### config.mk
export PLATFORM = ihp-sg13g2
export DESIGN_NAME = apb3_master_if
export DESIGN_NICKNAME = d
export VERILOG_FILES = /design/src/rtl/apb3_master_if.sv
export SDC_FILE = /design/constraint.sdc
export NUM_CORES = 1
export LEC_CHECK = 0
export ABC_CLOCK_PERIOD_IN_PS = 1000
export BUFFER_PORTS_ARGS = -buffer_cell sg13g2_buf_2
export CORE_MARGIN = 24
export CORE_UTILIZATION = 39
export CTS_CLUSTER_SIZE = 6
export DETAILED_ROUTE_END_ITERATION = 6
export GPL_TIMING_DRIVEN = 0
export HOLD_SLACK_MARGIN = 0.12
export PLACE_DENSITY = 0.68
export SLEW_MARGIN = 25
export SYNTH_ARGS = -nofsm -noshare
export SYNTH_HDL_FRONTEND = slang
export SYNTH_SLANG_ARGS = --single-unit
### constraint.sdc
create_clock -name clk -period 1 [get_ports clk]
set_input_delay 0.25 -clock clk [delete_from_list [all_inputs] [get_ports clk]]
set_output_delay 0.25 -clock clk [all_outputs]
set_load 0.005 [all_outputs]
### src/rtl/apb3_master_if.sv
// apb3_master_if: APB3 requester for the control-path register bus.
// It takes one read or write command at a time on a valid/ready port, runs the
// APB3 SETUP and ACCESS phases, waits for PREADY, and returns the read data and
// error status on a valid/ready response port. Every output is a register.
//
// Build option: define APB3_MASTER_TIMEOUT_EN to abort an ACCESS phase that
// has waited TIMEOUT_CYCLES cycles without PREADY. The abort returns
// rsp_slverr = 1 and rsp_timeout = 1. When the macro is undefined, ACCESS
// waits indefinitely and rsp_timeout stays 0.
module apb3_master_if #(
    parameter int ADDR_WIDTH     = 32,
    parameter int DATA_WIDTH     = 32,
    parameter int TIMEOUT_CYCLES = 256
) (
    input  logic                  clk,
    input  logic                  rst,
    // command port
    input  logic                  cmd_valid,
    output logic                  cmd_ready,
    input  logic                  cmd_write,
    input  logic [ADDR_WIDTH-1:0] cmd_addr,
    input  logic [DATA_WIDTH-1:0] cmd_wdata,
    // response port
    output logic                  rsp_valid,
    input  logic                  rsp_ready,
    output logic [DATA_WIDTH-1:0] rsp_rdata,
    output logic                  rsp_slverr,
    output logic                  rsp_timeout,
    // APB3 bus
    output logic [ADDR_WIDTH-1:0] PADDR,
    output logic                  PSEL,
    output logic                  PENABLE,
    output logic                  PWRITE,
    output logic [DATA_WIDTH-1:0] PWDATA,
    input  logic [DATA_WIDTH-1:0] PRDATA,
    input  logic                  PREADY,
    input  logic                  PSLVERR
);

    typedef enum logic [1:0] {IDLE, SETUP, ACCESS, RESP} state_t;

    state_t state;

`ifdef APB3_MASTER_TIMEOUT_EN
    localparam int CNT_W = $clog2(TIMEOUT_CYCLES) + 1;
    // The abort is taken on the wait cycle that would bring the count to TIMEOUT_CYCLES.
    localparam logic [CNT_W-1:0] TO_LAST = CNT_W'(TIMEOUT_CYCLES - 1);
    logic [CNT_W-1:0] to_cnt;
`else
    // Without the timeout option the depth parameter has no effect.
    logic unused_timeout_cycles;
    assign unused_timeout_cycles = ^TIMEOUT_CYCLES;
`endif

    // Transfer sequencer. A single register block drives every output.
    always_ff @(posedge clk) begin
        if (rst) begin
            state       <= IDLE;
            cmd_ready   <= 1'b1;
            rsp_valid   <= 1'b0;
            rsp_rdata   <= '0;
            rsp_slverr  <= 1'b0;
            rsp_timeout <= 1'b0;
            PADDR       <= '0;
            PSEL        <= 1'b0;
            PENABLE     <= 1'b0;
            PWRITE      <= 1'b0;
            PWDATA      <= '0;
`ifdef APB3_MASTER_TIMEOUT_EN
            to_cnt      <= '0;
`endif
        end else begin
            case (state)
                IDLE: begin
                    if (cmd_valid) begin
                        PADDR     <= cmd_addr;
                        PWRITE    <= cmd_write;
                        // A read leaves the last write data on the bus.
                        if (cmd_write) PWDATA <= cmd_wdata;
                        PSEL      <= 1'b1;
                        cmd_ready <= 1'b0;
                        state     <= SETUP;
                    end
                end
                SETUP: begin
                    PENABLE <= 1'b1;
`ifdef APB3_MASTER_TIMEOUT_EN
                    to_cnt  <= '0;
`endif
                    state   <= ACCESS;
                end
                ACCESS: begin
                    if (PREADY) begin
                        // Normal completion has priority over a timeout in the same cycle.
                        rsp_rdata   <= PWRITE ? '0 : PRDATA;
                        rsp_slverr  <= PSLVERR;
                        rsp_timeout <= 1'b0;
                        rsp_valid   <= 1'b1;
                        PSEL        <= 1'b0;
                        PENABLE     <= 1'b0;
                        state       <= RESP;
                    end
`ifdef APB3_MASTER_TIMEOUT_EN
                    else if (to_cnt == TO_LAST) begin
                        rsp_rdata   <= '0;
                        rsp_slverr  <= 1'b1;
                        rsp_timeout <= 1'b1;
                        rsp_valid   <= 1'b1;
                        PSEL        <= 1'b0;
                        PENABLE     <= 1'b0;
                        to_cnt      <= to_cnt + 1'b1;
                        state       <= RESP;
                    end else begin
                        to_cnt <= to_cnt + 1'b1;
                    end
`endif
                end
                RESP: begin
                    if (rsp_ready) begin
                        rsp_valid <= 1'b0;
                        cmd_ready <= 1'b1;
                        state     <= IDLE;
                    end
                end
                default: state <= IDLE;
            endcase
        end
    end

endmodule

# Word level (Yosys, flattened, before mapping)
# Cells that the tools add are included.
# W data, S select, Z words.
# totals
output_inout_bits,103
romBits,0
mem_count,0
latch_bits,0
ramBits,0
register_bits,104
input_bits,103
# classes
n_eq_ne,6
mux,15
n_reduce_logical,13
bitwise,0
n_div,0
add_sub_neg,0
multipliers,0
n_lt_le_gt_ge,0
n_shift,0
# op_table
op,count
$mux W32,1
$reduce_and A3 Y1,5
$pmux W1 S2,4
$pmux W2 S4,1
$reduce_bool A2 Y1,4
$mux W1,6
$mux W2,3
$ne A2 B2 Y1 const B,3
$reduce_and A2 Y1,3
$eq A2 B2 Y1 const B,2
$eq A2 B1 Y1 const B,1
$logic_not A2 Y1,1

# Logic depth before layout (Yosys ltp)
# depth
word_depth,3
ltp_mapped,6

# Worst setup path after synthesis
# No wires, ideal clock.
# synth_timing
path_type,reg-to-reg
from,register state[0]
to,register PADDR[27]
setup_slack_ps,33
synth_period_minus_slack_ps,967
t_required_ps,878
arrival_ps,845
path_stages_with_launch,6
path_cell_list,dfrbpq_1 -> buf_16 -> nand2b_2 -> nor2_2 -> buf_8 -> mux2_1
# synth_via
elab_chain_cells,2
# synth_lines
element,line_no,rtl
start: declaration,42,state_t state;
start signal: assignment,58,state <= IDLE;
start signal: assignment,82,state <= SETUP;
start signal: assignment,90,state <= ACCESS;
$logic_not A2 Y1,73,case (state)
$reduce_and A2 Y1 (no source line),--,
end signal: assignment,76,PADDR <= cmd_addr;
end: declaration,30,"output logic [ADDR_WIDTH-1:0] PADDR,"
# Every way passes these cells.
# A chain may end at the register's enable or synchronous reset.

# Worst setup path after layout
# layout_timing
from,register state[0]
to,register PWDATA[5]
# layout_via
elab_chain_cells,2
# layout_lines
element,line_no,rtl
$logic_not A2 Y1,73,
$reduce_and A3 Y1 (no source line),--,
end signal: assignment,79,if (cmd_write) PWDATA <= cmd_wdata;
end: declaration,34,"output logic [DATA_WIDTH-1:0] PWDATA,"
# Every way passes these cells.

==> impl_metrics.tcl <==
set metrics [dict create \
    status "finished with violations" \
    violations "max-fanout violations" \
    avgSynthCellArea_um2 19.35 \
    place.gp.congestion 0.5849 \
    finalHoldViolCount 0 \
    crit_type "flip-flop to flip-flop" \
    portBuffers 203 \
    switching_share 0.1620 \
    drv_fanout 1 \
    yosysTopAreaCellShare 0.5687 \
    vias_per_cell 4.742 \
    drv_cap 0 \
    p_int_w 0.009203 \
    fmax_mhz 1010 \
    dieArea_mm2 0.03983 \
    clk_pin_slew_ps 30 \
    numCtsBuffers 17 \
    syn2layout_area_growth_pct 53.83 \
    yosysWarningCount 1 \
    fillers 1156 \
    vias 4135 \
    synthTopCellsByArea "dfrbpq_1 (57%), nor2b_1 (13%), mux2_1 (13%)" \
    ctsHtreeMaxLevel 4 \
    path_cells "nand2b_2 > nor2b_2 > buf_8 > buf_16 > buf_16 > buf_16 > mux2_1" \
    ys_seq_area_frac 0.5687 \
    cp_max_fo 6 \
    critPathSlowestCell "dfrbpq_2" \
    grt_pass1_wl_um 33410 \
    crit_family "buffers and inverters" \
    worst_pin_slew_ps 182.8 \
    rows 39 \
    cts_tree "built" \
    dp.cells 802 \
    clock_sinks 104 \
    initial_core_util 0.4020 \
    nWellTaps 0 \
    cp-end-kind "flip-flop" \
    core_mm2 0.02229 \
    final-setup-viol-count 0 \
    setup_tns_ps 0 \
    first_pass_iters 4 \
    power_w 0.01098 \
    die_height_um 199.6 \
    place.detailed.hpwl_um 18540 \
    cpMostUsedCell "buf_16" \
    drive_gt1_frac 0.3211 \
    peakVddDrop_v 0.007747 \
    power.density_mw_per_mm2 796.9 \
    antenna_found_initial 0 \
    insertion_delay_ps 310 \
    seqPwrFrac 0.546 \
    nets 969 \
    diodes 0 \
    grt_pass1_vias 4564 \
    drt-metal2-wl_um 13100 \
    dr.first_iter.drc_count 178 \
    post-route-period-util 0.9900 \
    syn_area_mm2 0.008960 \
    required_ps 1200 \
    rsz0062_at_grt "true" \
    wl_metal3_um 9398 \
    fin_crit_ps 990.0 \
    finalWirelength_um 23000 \
    grtUsageTotal 0.07719 \
    postSynthCellCount 463 \
    metal4WireLength_um 500 \
    worstPathArrival_ps 1190 \
    fin_cells 872 \
    slew_headroom 0.9271 \
    synth-seq-cells 104 \
    hp-class "primary input to flip-flop" \
    pwr-share-comb 0.122 \
    ys_types 29 \
    ys.flop_type "dfrbpq_1" \
    fin_skew_ps 18.39 \
    p_clk_frac 0.332 \
    multi_input_area_mm2 0.003226 \
    ios 206 \
    ant_nets 0 \
    grt.overflow.total 0 \
    cpPeakStageDelay_ps 200 \
    cts.root.buffer_cell "buf_8" \
    cp-start-kind "flip-flop" \
    synth_area_leader_cell "dfrbpq_1" \
    power_switching_w 0.001779 \
    route.detailed.drc 0 \
    seqCellArea_mm2 0.005098 \
    crit_buf_inv 4 \
    die_x_um 199.6 \
    cts_buffer_depth 2 \
    grt_start_max_net_pins 17 \
    leakage_nw 646.7 \
    drt-wirelength-per-cell_um 26.37 \
    maxSlewViolCount 0 \
]
[cell usage after synthesis, types with 2 or more instances]
| master | instances |
|---|---|
| a21oi_1 | 6 |
| buf_8 | 6 |
| mux2_2 | 2 |
| mux2_1 | 63 |
| buf_4 | 5 |
| inv_1 | 33 |
| buf_2 | 6 |
| o21ai_1 | 37 |
| nand4_1 | 2 |
| dfrbpq_1 | 104 |
| nand3_1 | 32 |
| buf_1 | 18 |
| nor2b_1 | 133 |
[power groups by stage]
stage / clock, W / sequential (W) / combinational [W]
6_report: 0.00365 / 0.00600 / 0.00134
5_1_grt: 0.00389 / 0.00601 / 0.00144
4_1_cts: 0.00372 / 0.00600 / 0.00125
3_5_place_dp: 0 / 0.00605 / 0.00104
3_3_place_gp: 0 / 0.00604 / 0.000987
2_1_floorplan: 0 / 0.00604 / 0.000583
[worst paths after layout]
kind	start	end	slack, ps	cells after the start
hold reg to reg	rsp_rdata[18]$_SDFFE_PP0P_	rsp_rdata[18]$_SDFFE_PP0P_	290	2
setup / recovery	state[0]$_SDFFE_PP0P_	PWDATA[5]$_SDFFE_PP0P_	10	7
hold / removal	PRDATA[23]	rsp_rdata[23]$_SDFFE_PP0P_	130	3
setup reg to reg	state[0]$_SDFFE_PP0P_	PWDATA[5]$_SDFFE_PP0P_	10	7
[cell usage in the layout (no fill, tap or decap), drive strengths merged, types with 2 or more instances in the layout]
master	n
dlygate4sd3	24
a21oi	6
tiehi	104
o21ai	37
nand4	2
inv	42
nor2	2
nor2b	134
mux2	65
nand3	32
buf	310
dfrbpq	104
nand2b	2
[metal layers]
metal / vias up / share of wire / GRT usage
Metal5: - / 0 / 0
Metal4: 0 / 0.022 / 0.002022
Metal3: 48 / 0.41 / 0.1164
Metal2: 1790 / 0.57 / 0.1995
Metal1: 2297 / - / -
[sequential cells by signal (all words and copies together), names as in the netlist]
name	flops
state	2
rsp_rdata	32
PADDR	32
PSEL	1
PWDATA	32
PENABLE	1
PWRITE	1
rsp_valid	1
cmd_ready	1
rsp_slverr	1
[final cells by class]
| type | count | area share |
|---|---|---|
| Timing Repair Buffer | 282 | 0.2287 |
| Inverter | 34 | 0.01356 |
| Clock inverter | 8 | 0.003160 |
| Multi-Input combinational cell | 287 | 0.2341 |
| Tie cell | 105 | 0.05529 |
| Sequential cell | 104 | 0.3699 |
| Buffer | 35 | 0.04094 |
| Clock buffer | 17 | 0.05437 |
[cells by family (layout without fill, tap and decap cells)]
family,after synthesis,count (layout),share of synthesized area
other,2,105,0.001620
buffers and inverters,70,376,0.07047
DFF,104,104,0.5687
and+or+nand+nor,179,179,0.1837
muxes,65,65,0.1320
AOI/OAI and AO/OA,43,43,0.04354
[tightest hold or removal path, stage by stage]
cell	delay, ps
buf_2	60
inv_1	30
o21ai_1	60
[through the flow]
step                      utilization  hold WS [ps]  setup slack (ps)  cell area [um2]
after floorplan                     -         274.0             32.89             9707
after global placement         0.5181         276.2            -136.6            11550
after detailed placement       0.5289         281.7            -629.1            11790
after CTS                      0.6014         120.0            -13.84            13400
after global routing           0.6183         120.9            -43.41            13780
final                          0.6183         130.8             10.01            13780
[timing repair]
action | CTS | global route
hold endpoints to repair | 22 | 2
pin swaps | 3 | 4
hold buffers | 22 | 2
resized for setup | 60 | 23
setup buffers | 8 | 15
setup endpoints to repair | 97 | 84
Power figures use the tool's default switching activity.
